===== src/rtl/control_unit_pipe.sv =====
// Single-issue control unit: decodes {op,funct} into a registered control word
// with stall/flush handling, debug single-stepping and a HALT drain sequence.
`timescale 1ns/1ps
module control_unit_pipe #(
  parameter int                     NB_FUNCTION  = 6,
  parameter int                     NB_CONTROL   = 18,
  parameter int                     NB_COUNT     = 32,
  parameter int                     DRAIN_CYCLES = 4,
  parameter logic [NB_FUNCTION-1:0] HALT_OPCODE  = NB_FUNCTION'(6'b111111)
) (
  input  logic                   i_clock,
  input  logic                   i_reset_n,
  input  logic                   i_instr_valid,
  input  logic [NB_FUNCTION-1:0] i_operation,
  input  logic [NB_FUNCTION-1:0] i_function,
  input  logic                   i_stall,
  input  logic                   i_flush,
  input  logic                   i_step_mode,
  input  logic                   i_step,
  output logic [NB_CONTROL-1:0]  o_control,
  output logic                   o_control_valid,
  output logic                   o_ready,
  output logic [1:0]             o_state,
  output logic                   o_halted,
  output logic [NB_COUNT-1:0]    o_instr_count
);

  typedef enum logic [1:0] {
    RUN       = 2'd0,
    STEP_WAIT = 2'd1,
    DRAIN     = 2'd2,
    HALTED    = 2'd3
  } state_e;

  localparam logic [3:0] DRAIN_LOAD = 4'(DRAIN_CYCLES - 1);

  // Control word layout, MSB first: RegDst MemToReg MemRead Branch MemWrite
  // Ope2..0 ALUSrc RegWrite ShiftSrc JmpSrc JReturnDst EQorNE DataMask1..0
  // IsUnsigned JmpOrBrch.
  function automatic logic [17:0] decode_ctrl(input logic [5:0] op,
                                              input logic [5:0] fn);
    logic [17:0] w;
    w = {10'b0000000101, ~(fn[5] | fn[2]), 7'b0001100};
    casez (op)
      6'b1?0???: w = {14'b11100000110000, op[1], op[0], op[2], 1'b0};
      6'b1?1???: w = {14'b00001000100000, op[1], op[0], op[2], 1'b0};
      6'b0?1???: w = {5'b10000, op[2], op[1], op[0], 10'b1100001100};
      6'b0?01??: w = {13'b0001000000010, op[0], 4'b1100};
      6'b0?001?: w = {9'b000000000, op[0], 2'b01, op[0], 5'b01101};
      6'b0?000?: begin
        if (fn ==? 6'b0?1???) w = {9'b000000000, fn[0], 8'b00001101};
      end
      default: ;
    endcase
    return w;
  endfunction

  state_e                  state_q, state_d;
  logic [3:0]              drain_q, drain_d;
  logic                    step_q;
  logic [NB_CONTROL-1:0]   ctrl_q, ctrl_d;
  logic                    vld_q, vld_d;
  logic [NB_COUNT-1:0]     cnt_q, cnt_d;

  logic                    step_pulse;
  logic                    issue_gate;
  logic                    issue;
  logic                    is_halt;
  logic                    halt_issue;
  logic                    vld_p0;
  logic [NB_CONTROL-1:0]   ctrl_p0;

  // A step request only counts on the cycle i_step rises, so a held pulse
  // cannot issue a burst of instructions.
  assign step_pulse = i_step & ~step_q;
  assign issue_gate = ~i_stall & ~i_flush &
                      (((state_q == RUN) & ~i_step_mode) |
                       ((state_q == STEP_WAIT) & step_pulse));
  assign issue      = i_instr_valid & issue_gate;
  assign is_halt    = (i_operation == HALT_OPCODE);
  assign halt_issue = issue & is_halt;

  // Stage p0: decode of the instruction being issued this cycle
  assign vld_p0  = issue & ~is_halt;
  assign ctrl_p0 = NB_CONTROL'(decode_ctrl(i_operation[5:0], i_function[5:0]));

  always_comb begin
    state_d = state_q;
    drain_d = drain_q;
    case (state_q)
      RUN, STEP_WAIT: begin
        if (halt_issue) begin
          state_d = DRAIN;
          drain_d = DRAIN_LOAD;
        end else if (i_step_mode) begin
          state_d = STEP_WAIT;
        end else begin
          state_d = RUN;
        end
      end
      DRAIN: begin
        if (drain_q == 4'd0) state_d = HALTED;
        else                 drain_d = drain_q - 4'd1;
      end
      HALTED:  ;
      default: state_d = RUN;
    endcase
  end

  always_comb begin
    ctrl_d = ctrl_q;
    vld_d  = vld_q;
    cnt_d  = cnt_q;
    if (vld_p0) begin
      ctrl_d = ctrl_p0;
      vld_d  = 1'b1;
      if (~&cnt_q) cnt_d = cnt_q + NB_COUNT'(1);
    end else if (~(i_stall & ~i_flush)) begin
      // Any non-issue cycle that is not a pure stall inserts a bubble.
      ctrl_d = '0;
      vld_d  = 1'b0;
    end
  end

  always_ff @(posedge i_clock or negedge i_reset_n) begin
    if (!i_reset_n) begin
      state_q <= RUN;
      drain_q <= 4'd0;
      step_q  <= 1'b0;
      ctrl_q  <= '0;
      vld_q   <= 1'b0;
      cnt_q   <= '0;
    end else begin
      state_q <= state_d;
      drain_q <= drain_d;
      step_q  <= i_step;
      ctrl_q  <= ctrl_d;
      vld_q   <= vld_d;
      cnt_q   <= cnt_d;
    end
  end

  // Stage p1: registered outputs
  assign o_control       = ctrl_q;
  assign o_control_valid = vld_q;
  assign o_ready         = issue_gate;
  assign o_state         = state_q;
  assign o_halted        = (state_q == HALTED);
  assign o_instr_count   = cnt_q;

endmodule


===== config.mk =====
export PLATFORM = asap7
export DESIGN_NAME = control_unit_pipe
export DESIGN_NICKNAME = d
export VERILOG_FILES = /design/src/rtl/control_unit_pipe.sv
export SDC_FILE = /design/constraint.sdc
export NUM_CORES = 1
export LEC_CHECK = 0
export ABC_AREA = 1
export BUFFER_PORTS_ARGS = -buffer_cell BUFx2_ASAP7_75t_R
export CORE_ASPECT_RATIO = 0.75
export CORE_MARGIN = 1.2
export CORE_UTILIZATION = 50
export CORNER = WC
export CTS_BUF_LIST = BUFx8_ASAP7_75t_R
export CTS_CLUSTER_DIAMETER = 8
export DETAILED_ROUTE_END_ITERATION = 10
export PLACE_DENSITY = 0.74
export SYNTH_ARGS = -nofsm -noshare
export SYNTH_HDL_FRONTEND = slang
export SYNTH_SLANG_ARGS = --single-unit

===== constraint.sdc =====
# times in ps, capacitances in fF
create_clock -name i_clock -period 410 [get_ports i_clock]
set_input_delay 41 -clock i_clock [delete_from_list [all_inputs] [get_ports i_clock]]
set_output_delay 41 -clock i_clock [all_outputs]
set_load 1 [all_outputs]

==> metrics.txt, run 1 <==
Crit Path Class flip-flop to flip-flop; Initial Util 0.5133; drt drc 0; NetSw around 0.000058 W; CTS tree built; Period minus WS final around 410 ps; Pins Over Slew Limit 0; Synth Cell Area roughly 55 um2; worst skew pair latency 75 ps; Startpoint Class flip-flop; fmax around 2500 MHz; GRT Util Overall 0.08570; Worst Path Max Fanout 7; vias per cell roughly 6; pin slew with the least headroom to its limit around 180 ps; Power Total around 0.00021 W; Die Ht between 10 and 15 um; slowest stage delay, CP 100 ps; post-synthesis cell type count 31; Critical Path Sink Type flip-flop; die width approximately 15 um; Commonest cells post-synth INVx1, OAI21x1, DFFASRHQNx1, NOR2x1, NAND2x1; Worst IR Drop VDD 1.385 mV; TritonCTS buffer count 9; crit path DAT around 450 ps; final worst slack 1.918 ps; grt ovf 0; R2R Setup Slk ~1.9 ps; Worst-path clk slew a little over 20 ps; Setup crit end o_instr_count[23]$_DFFE_PN0P_; Clock Path Buffers 2; I/O pins 74; row cnt 33; layout cell share with drive strength beyond 1 0.3859; Avg Cell Area, Syn roughly 0.14 um2; period utilisation layout 0.9953; routing usage on M4 0.03069; worst slack at placement -6.287 ps; slowest stage cell on the critical path DFFASRHQNx1; M2 Use GR 0.1995; status complete, no violations; most frequent cell after synthesis INVx1; warnings from Yosys 1; die area between 150 and 200 um2; first-pass GRT wire length approximately 1.9 mm; switching part of the total 0.2759; Synth Instances a little under 400; 1st-pass router iterations 4; critical path's most frequent cell NOR2x2; register area about 22 um2; area share of the largest cell type after synthesis 0.3906; Sink Count 57; number of fillers in the final layout 617; First DRT Iteration DRCs approximately 70; min-delay worst type input pin to flip-flop; Fin. Hold Viols 0; static leakage between 900 and 1000 nW; ranking of synthesized cells by area DFFASRHQNx1, OAI21x1, XOR2x2; nets@finish slightly above 600; worst path required time about 450 ps; worst path cell trace NOR2x2, NAND2x2, NOR2x2, NAND3x2, NOR2x2, INVx5, NAND2x2, BUFx6f, OAI21x1; core region area 107.8 um2; # port buffers 71; Reg-to-Reg End o_instr_count[23]$_DFFE_PN0P_; skew final 4.010 ps; antenna cells 0; Seq pwr share 0.355; P_int 0.0001512 W; final setup vio count 0; H-tree Lvls 3; ys async rst share 1.000; FF+latch count, synth 57; Non-Filler Instances around 660; HPWL after DPL a little under 900 um; part of the power in the clock network 0.574; Multi-input gate area slightly below 30 um2; Yosys top cell by area DFFASRHQNx1; R2R depth 9; vias in the first global route a little under 4k; Syn-to-layout area delta 30.92%; Detail Route Antenna Nets 0; routed wire length around 1.1 mm; via count 4078; Comb pwr share 0.071; Worst Setup SP o_instr_count[0]$_DFFE_PN0P_; Main synth FF type DFFASRHQNx1; Root Buffer BUFx8; sequential share of the synthesized area 0.3906; Slew Limit Headroom 0.4362; gpl congestion ~0.53; Max-Cap Viols 0; WL per Instance 1.704 um; GR peak layer M2; pin count of the biggest net entering global routing 38; RSZ-0062 raised after global routing true; FF-to-FF Start o_instr_count[0]$_DFFE_PN0P_; M3 track demand over resource 0.1614; power per cell area ~2900 nW/um2; DP Cell Count 631
## per-stage QoR
step / hold WS [ps] / area, um2 / util / TNS [ps]
global placement: 52.31 / 68.58 / 0.6364 / -3.269
global route: 17.26 / 72.42 / 0.6719 / -332.2
floorplan: 12.75 / 57.84 / - / -739.0
detailed placement: 52.48 / 68.58 / 0.6364 / -61.18
finish: 18.94 / 72.42 / 0.6719 / 0
CTS: 17.36 / 71.85 / 0.6667 / -6.635
## layer usage
| layer | up-vias | share of wire | wire [um] |
|---|---|---|---|
| M4 | 60 | 0.093 | 105 |
| M6 | 0 | 0 | 0 |
| M1 | 1577 | - | - |
| M2 | 2217 | 0.39 | 437 |
| M3 | 224 | 0.47 | 529 |
| M7 | - | 0 | 0 |
| M5 | 0 | 0.050 | 56 |
## worst max-delay path, delay by kind of cell, from the launching register on
kind / cells / cell delay [ps]
buf+inv: 2 / 58
flops: 1 / 100
simple gates: 6 / 194
compound gates: 1 / 20
## layout by cell type, fill, tap and decap left out
cell,Yosys,layout
OA211x2,1,1
AND4x1,2,2
NOR3x2,1,2
TIEHIx1,1,57
NAND3x1,8,7
NAND2x1,27,26
BUFx6f,3,9
BUFx5,0,2
XNOR2x2,1,1
INVx1,66,68
NOR2x2,8,10
INVx3,6,6
AO21x1,4,4
OAI22x1,5,5
AO22x1,12,12
OAI21x1,64,64
NAND3x2,4,5
BUFx3,3,6
XOR2x2,24,24
AOI21x1,13,13
BUFx2,4,131
OR3x1,5,5
NOR2x1,31,29
NAND2x2,3,4
OA21x2,2,2
NOR3x1,3,2
INVx5,1,1
AND2x2,7,7
BUFx8,0,11
DFFASRHQNx1,57,57
INVx2,5,8
AND3x1,15,15
## power groups by stage
stage,sequential [W],combinational [W],clock [W]
final,0.0000746,0.0000148,0.000121
after global routing,0.0000745,0.0000158,0.000127
after floorplan,0.0000763,0.00000722,0
after global placement,0.0000763,0.0000140,0
after detailed placement,0.0000763,0.0000140,0
after CTS,0.0000746,0.0000146,0.000122
## area by class of cell
class                           count  area share
Clock inverter                      5    0.003624
Timing Repair Buffer              148      0.1605
Sequential cell                    57      0.2984
Multi-Input combinational cell    240      0.3986
Clock buffer                       11     0.02658
Tie cell                           57     0.03443
Inverter                           78     0.05134
Tap cell                           66     0.02658
## what timing repair did
action                                 CTS  global route
setup buffers                            4             5
gates resized for setup                  6             3
hold buffers                             4             0
gates cloned                             1             1
pin swaps                                3             1
setup endpoints to repair               16            31
endpoints found under the hold margin   19             0
## logic make-up after synthesis
| kind of cell | count (synthesis) | share of synthesized area |
|---|---|---|
| AOI/OAI and AO/OA | 101 | 0.2161 |
| and+or+nand+nor | 114 | 0.2254 |
| xor gates and xnor gates | 25 | 0.07248 |
| other | 1 | 0.0007907 |
| buffers and inverters | 90 | 0.09462 |
| DFF | 57 | 0.3906 |
## worst min-delay path by stage
| stage | from | endpoint | slack [ps] | cells after the start |
|---|---|---|---|---|
| after detailed placement | i_step | step_q$_DFF_PN0_ | 52 | 1 |
| after CTS | i_instr_valid | o_state[1]$_DFFE_PN0P_ | 17 | 3 |
| after global placement | i_step | step_q$_DFF_PN0_ | 52 | 1 |
| after floorplan | i_reset_n | drain_q[0]$_DFFE_PN0P_ | 13 | 0 |
| after global routing | i_operation[5] | o_control[3]$_DFFE_PN0P_ | 17 | 3 |
| final | i_instr_valid | o_state[1]$_DFFE_PN0P_ | 19 | 3 |
## flip-flops by register name, summed over array words and instances, names as in the netlist
| signal | flops |
|---|---|
| o_instr_count | 32 |
| o_control | 17 |
| drain_q | 4 |
| o_state | 2 |
| o_control_valid | 1 |
| step_q | 1 |
No activity file was read; power rests on OpenSTA's default activity.
==> run 2: changes to the inputs <==
Settings changed: ABC_AREA 1 to not set, PLACE_DENSITY 0.74 to 0.76.
==> run 2 against run 1 <==
  * The flow now finishes with violations (setup timing)
  * Setup slack got worse by 46 ps
  * Clock power rose by 8%
  * Sequential power rose by 50%
==> metrics.txt, run 2 <==
status finished with violations; failing checks setup timing; First DRT Iteration DRCs 87; register area between 20 and 25 um2; most frequent cells in the layout BUFx2, INVx1, DFFASRHQNx1, TIEHIx1; Commonest cells post-synth INVx1, DFFASRHQNx1, OR3x1, OR4x1, BUFx2; worst path required time around 450 ps; TritonCTS buffer count 9; pin count of the biggest net entering global routing 58; Largest register FFs 32; Non-Filler Instances 555; NetSw 0.00008361 W; crit path DAT about 500 ps; Initial Util 0.5248; Worst-path clk slew 20 ps; Worst IR Drop VDD roughly 2.5 mV; vias in the first global route between 3k and 4k; static leakage 717.4 nW; Yosys top cell by area DFFASRHQNx1; Period minus WS final 454.0 ps; layout cell share with drive strength beyond 1 0.4044; Die Ht roughly 11 um; Reg-to-Reg End o_instr_count[22]$_DFFE_PN0P_; 1st-pass router iterations 2; warnings from Yosys 1; first-pass GRT wire length ~1.5 mm; grt ovf 0; Final Cell Area about 61 um2; vias per cell around 6.3; M2 wire length roughly 360 um; Critical Path Sink Type flip-flop; worst skew pair latency 73 ps; Clock Path Buffers 2; P_int between 0.0002 and 0.00025 W; Multi-input gate area about 19 um2; Syn-to-layout area delta 35.67%; FF+latch count, synth between 50 and 60; ys async rst share 1.000; # port buffers between 70 and 80; M3 wire length approximately 430 um; CTS tree built; Startpoint Class flip-flop; Min-Delay Endpoint o_control[7]$_DFFE_PN0P_; Synth Instances about 300; post-synthesis cell type count 32; gpl congestion roughly 0.55; ranking of synthesized cells by area DFFASRHQNx1, INVx1, XNOR2x2; worst hold path startpoint i_function[2]; final worst slack -44.04 ps; fin util 0.7120; Fin. Hold Viols 0; HPWL after DPL around 700 um; die width about 13 um; Comb pwr share 0.199; Sum Neg Setup Slack -890.4 ps; part of the power in the clock network 0.432; WL M4 85 um; H-tree Lvls 3; sequential share of the synthesized area 0.4845; routed wire length 931 um; period utilisation layout 1.107; switching part of the total 0.2754; RSZ-0062 raised after global routing true; worst hold path stage count 3; commonest non-fill, non-tap cell in the layout BUFx2; row cnt 29; final setup vio count 32; I/O pins 74; Main synth FF type DFFASRHQNx1; Slew Limit Headroom 0.1655; Pins Over Slew Limit 0; R2R depth 6; GRT Util Overall 0.08267; Detail Route Antenna Nets 0; most frequent cell after synthesis INVx1; min-delay worst type input pin to flip-flop; nets@finish between 500 and 600; worst slack at placement -41.08 ps; number of fillers in the final layout ~450; area share of the largest cell type after synthesis 0.4845; Synth Cell Area roughly 45 um2; WL per Instance between 1.5 and 2 um; antenna cells 0; Max-Cap Viols 0; Sink Count 57; FF-to-FF Start o_instr_count[4]$_DFFE_PN0P_; pin slew with the least headroom to its limit around 270 ps; fmax about 2200 MHz; power per cell area between 5000 and 6000 nW/um2; DP Cell Count 529; drt drc 0; Avg Cell Area, Syn around 0.14 um2; Seq pwr share 0.369; die area between 100 and 150 um2; Root Buffer BUFx8; area of placed instances around 57 um2; skew final 3.851 ps; core region area ~85 um2; via count 3512; Worst Path Max Fanout 4; R2R Setup Slk -44 ps; Crit Path Class flip-flop to flip-flop
[run 2: timing repair]
item / CTS / global route
endpoints found under the hold margin: 1 / 0
gates cloned: 1 / 0
pin swaps: 20 / 8
hold buffers: 2 / 0
setup buffers: 6 / 2
gates resized for setup: 8 / 1
endpoints found under the setup margin: 34 / 34
[run 2: power groups by stage]
stage	combinational (W)	sequential, W	clock [W]
4_1_cts	0.0000606	0.000112	0.000133
3_5_place_dp	0.0000573	0.000114	0
2_1_floorplan	0.0000343	0.000116	0
5_1_grt	0.0000642	0.000113	0.000137
6_report	0.0000604	0.000112	0.000131
3_3_place_gp	0.0000564	0.000114	0
[run 2: worst max-delay path by stage]
stage / cells after the start / endpoint / slack (ps) / startpoint
floorplan: 6 / o_instr_count[1]$_DFFE_PN0P_ / -62 / o_instr_count[0]$_DFFE_PN0P_
detailed placement: 5 / o_instr_count[28]$_DFFE_PN0P_ / -41 / o_instr_count[2]$_DFFE_PN0P_
global placement: 5 / o_instr_count[28]$_DFFE_PN0P_ / -35 / o_instr_count[1]$_DFFE_PN0P_
finish: 6 / o_instr_count[22]$_DFFE_PN0P_ / -44 / o_instr_count[4]$_DFFE_PN0P_
global route: 6 / o_instr_count[22]$_DFFE_PN0P_ / -51 / o_instr_count[0]$_DFFE_PN0P_
CTS: 5 / o_instr_count[28]$_DFFE_PN0P_ / -41 / o_instr_count[4]$_DFFE_PN0P_
[run 2: final cells by class]
| cell class | count | area share |
|---|---|---|
| clock inverter | 2 | 0.002169 |
| tap | 58 | 0.02795 |
| timing repair buffer | 139 | 0.1754 |
| tie | 57 | 0.04120 |
| multi-input combinational | 162 | 0.3101 |
| clock buffer | 13 | 0.03759 |
| sequential | 57 | 0.3571 |
| inverter | 67 | 0.04843 |
[run 2: cells by family after synthesis]
| group | synth area share |
|---|---|
| buf+inv | 0.1049 |
| simple gates | 0.2095 |
| other cells | 0.0009807 |
| flops | 0.4845 |
| xor+xnor | 0.09709 |
| compound gates | 0.1030 |
[run 2: routing by layer]
| metal | GRT usage | part of all wire | vias up |
|---|---|---|---|
| M7 | 0 | 0 | - |
| M1 | - | - | 1319 |
| M3 | 0.1515 | 0.47 | 226 |
| M5 | 0.03189 | 0.050 | 0 |
| M4 | 0.02686 | 0.091 | 51 |
| M6 | 0 | 0 | 0 |
| M2 | 0.1962 | 0.39 | 1916 |
[run 2: critical path: stages (launching register included)]
cell         delay (ps)
DFFASRHQNx1         102
OR4x1                70
OR3x1                62
BUFx3                36
OR3x1                47
OR4x1                61
XNOR2x2              45
[run 2: metrics by stage]
step           total power, W  hold slack, ps
5_1_grt             0.0003142          0.5617
4_1_cts             0.0003053           1.398
3_5_place_dp        0.0001713           50.59
2_1_floorplan       0.0001500           12.75
3_3_place_gp        0.0001702           50.29
6_report            0.0003036           1.539
==> run 3: changes to the inputs <==
Settings changed: PLACE_DENSITY 0.76 to 0.73.
Clock period 410 ps to 570 ps, I/O delays scaled along.
==> run 3 against run 2 <==
  * The flow now finishes without violations
  * Maximum frequency is 10% lower
  * Clock power is 41% lower
  * Global-route usage is 0.46 points lower
  * Clock skew is 0.92 ps higher
  * Cell count is 11% lower
  * Flip-flop and latch count stayed put
  * Power is 36% lower
  * Combinational power is 44% lower
  * Critical path type unchanged
==> metrics.txt, run 3 (synthesis gave the netlist of run 2 again) <==
status complete, no violations; Slew Limit Headroom 0.3564; Startpoint Class flip-flop; period utilisation layout 0.8853; Sink Count 57; Period minus WS final 504.6 ps; Worst IR Drop VDD approximately 1.8 mV; Detail Route Antenna Nets 0; RSZ-0062 raised after global routing false; Pins Over Slew Limit 0; die area roughly 140 um2; TritonCTS buffer count 9; Largest register FFs 32; M3 wire length around 390 um; Fin. Hold Viols 0; first-pass GRT wire length 1.438 mm; Hold Buf Count CTS 1; worst path required time just over 600 ps; Clock Path Buffers 2; post-CTS setup buffer count 0; core region area 84.99 um2; Syn-to-layout area delta 22.33%; min-delay worst type input pin to flip-flop; HPWL after DPL 651.5 um; commonest non-fill, non-tap cell in the layout BUFx2; number of fillers in the final layout roughly 470; Initial Util 0.5248; pin slew with the least headroom to its limit roughly 200 ps; static leakage between 500 and 600 nW; routed wire length slightly below 900 um; drt drc 0; vias per cell approximately 6.5; skew final between 4 and 5 ps; worst slack at placement roughly 70 ps; 1st-pass router iterations 4; register area 21.61 um2; final setup vio count 0; GRT Util Overall 0.07810; Worst Path Max Fanout 12; antenna cells 0; Die Ht about 11 um; nets@finish ~450; CTS tree built; gpl congestion approximately 0.57; Worst-path clk slew 20 ps; M2 wire length around 350 um; power per cell area ~3600 nW/um2; # port buffers 71; I/O pins 74; pin count of the biggest net entering global routing 44; via count roughly 3.2k; Critical Path Sink Type flip-flop; vias in the first global route around 3k; First DRT Iteration DRCs 88; crit path DAT between 500 and 600 ps; final worst slack ~65 ps; Sum Neg Setup Slack 0 ps; Multi-input gate area roughly 18 um2; fmax slightly below 2000 MHz; CTS resizes 0; WL per Instance around 1.8 um; H-tree Lvls 3; row cnt 29; WL M4 90 um; Max-Cap Viols 0; Crit Path Class flip-flop to flip-flop; worst skew pair latency 74 ps; layout cell share with drive strength beyond 1 0.3011; die width 13.31 um; Root Buffer BUFx8; grt ovf 0; most frequent cells in the layout BUFx2, INVx1, DFFASRHQNx1, TIEHIx1, OR3x1
-- run 3: cell count changes in the layout (fill, tap and decap cells not counted), moves of 3 or more --
cell    delta
INVx2      +3
INVx1      +3
BUFx6f     -5
BUFx2     -50
BUFx8      -4
BUFx3      -7
-- run 3: final timing paths --
path                                              start                           end  slack, ps  cells after the start
max                        o_instr_count[0]$_DFFE_PN0P_  o_instr_count[3]$_DFFE_PN0P_         65                      6
min                                              i_step              step_q$_DFF_PN0_         12                      2
max reg2reg                o_instr_count[0]$_DFFE_PN0P_  o_instr_count[3]$_DFFE_PN0P_         65                      6
min reg2reg                    o_control[7]$_DFFE_PN0P_      o_control[7]$_DFFE_PN0P_         83                      1
max in group asynchronous                     i_reset_n  o_instr_count[4]$_DFFE_PN0P_        412                      2
min in group asynchronous                     i_reset_n  o_instr_count[7]$_DFFE_PN0P_         15                      1
-- run 3: metal layers --
metal  GRT usage  part of all wire  vias up
M1             -                 -     1195
M2        0.1828              0.40     1743
M3        0.1430              0.45      222
M4       0.03330              0.10       51
M5       0.02480             0.049        0
M6             0                 0        0
M7             0                 0        -
-- run 3: report_power, final --
part           internal (W)  switching (W)
clock             0.0000439      0.0000340
sequential        0.0000755     0.00000757
combinational     0.0000160      0.0000173
-- run 3: final cells by class --
| class | count | share of cell area |
|---|---|---|
| Clock inverter | 7 | 0.006681 |
| Multi-Input combinational cell | 161 | 0.3348 |
| Sequential cell | 57 | 0.3960 |
| Timing Repair Buffer | 77 | 0.1032 |
| Clock buffer | 9 | 0.02886 |
| Tie cell | 57 | 0.04570 |
| Inverter | 67 | 0.05371 |
| Tap cell | 58 | 0.03100 |
-- run 3: per-stage QoR --
step                hold WS [ps]  instances  cell area, um2  utilization  total power, W
floorplan                  28.75        364           47.05            -       0.0001076
global placement           66.34        476           52.55       0.6183       0.0001176
detailed placement         66.35        476           52.55       0.6183       0.0001180
CTS                        12.36        493           54.56       0.6420       0.0001958
global route               11.50        493           54.56       0.6420       0.0002013
finish                     12.45        493           54.56       0.6420       0.0001948
-- run 3: worst max-delay path: stages, from the launching register on --
cell and delay (ps):
DFFASRHQNx1 119, OR4x2 94, OR4x2 91, NOR3x1 27, BUFx2 57, OR5x2 51, XNOR2x2 32
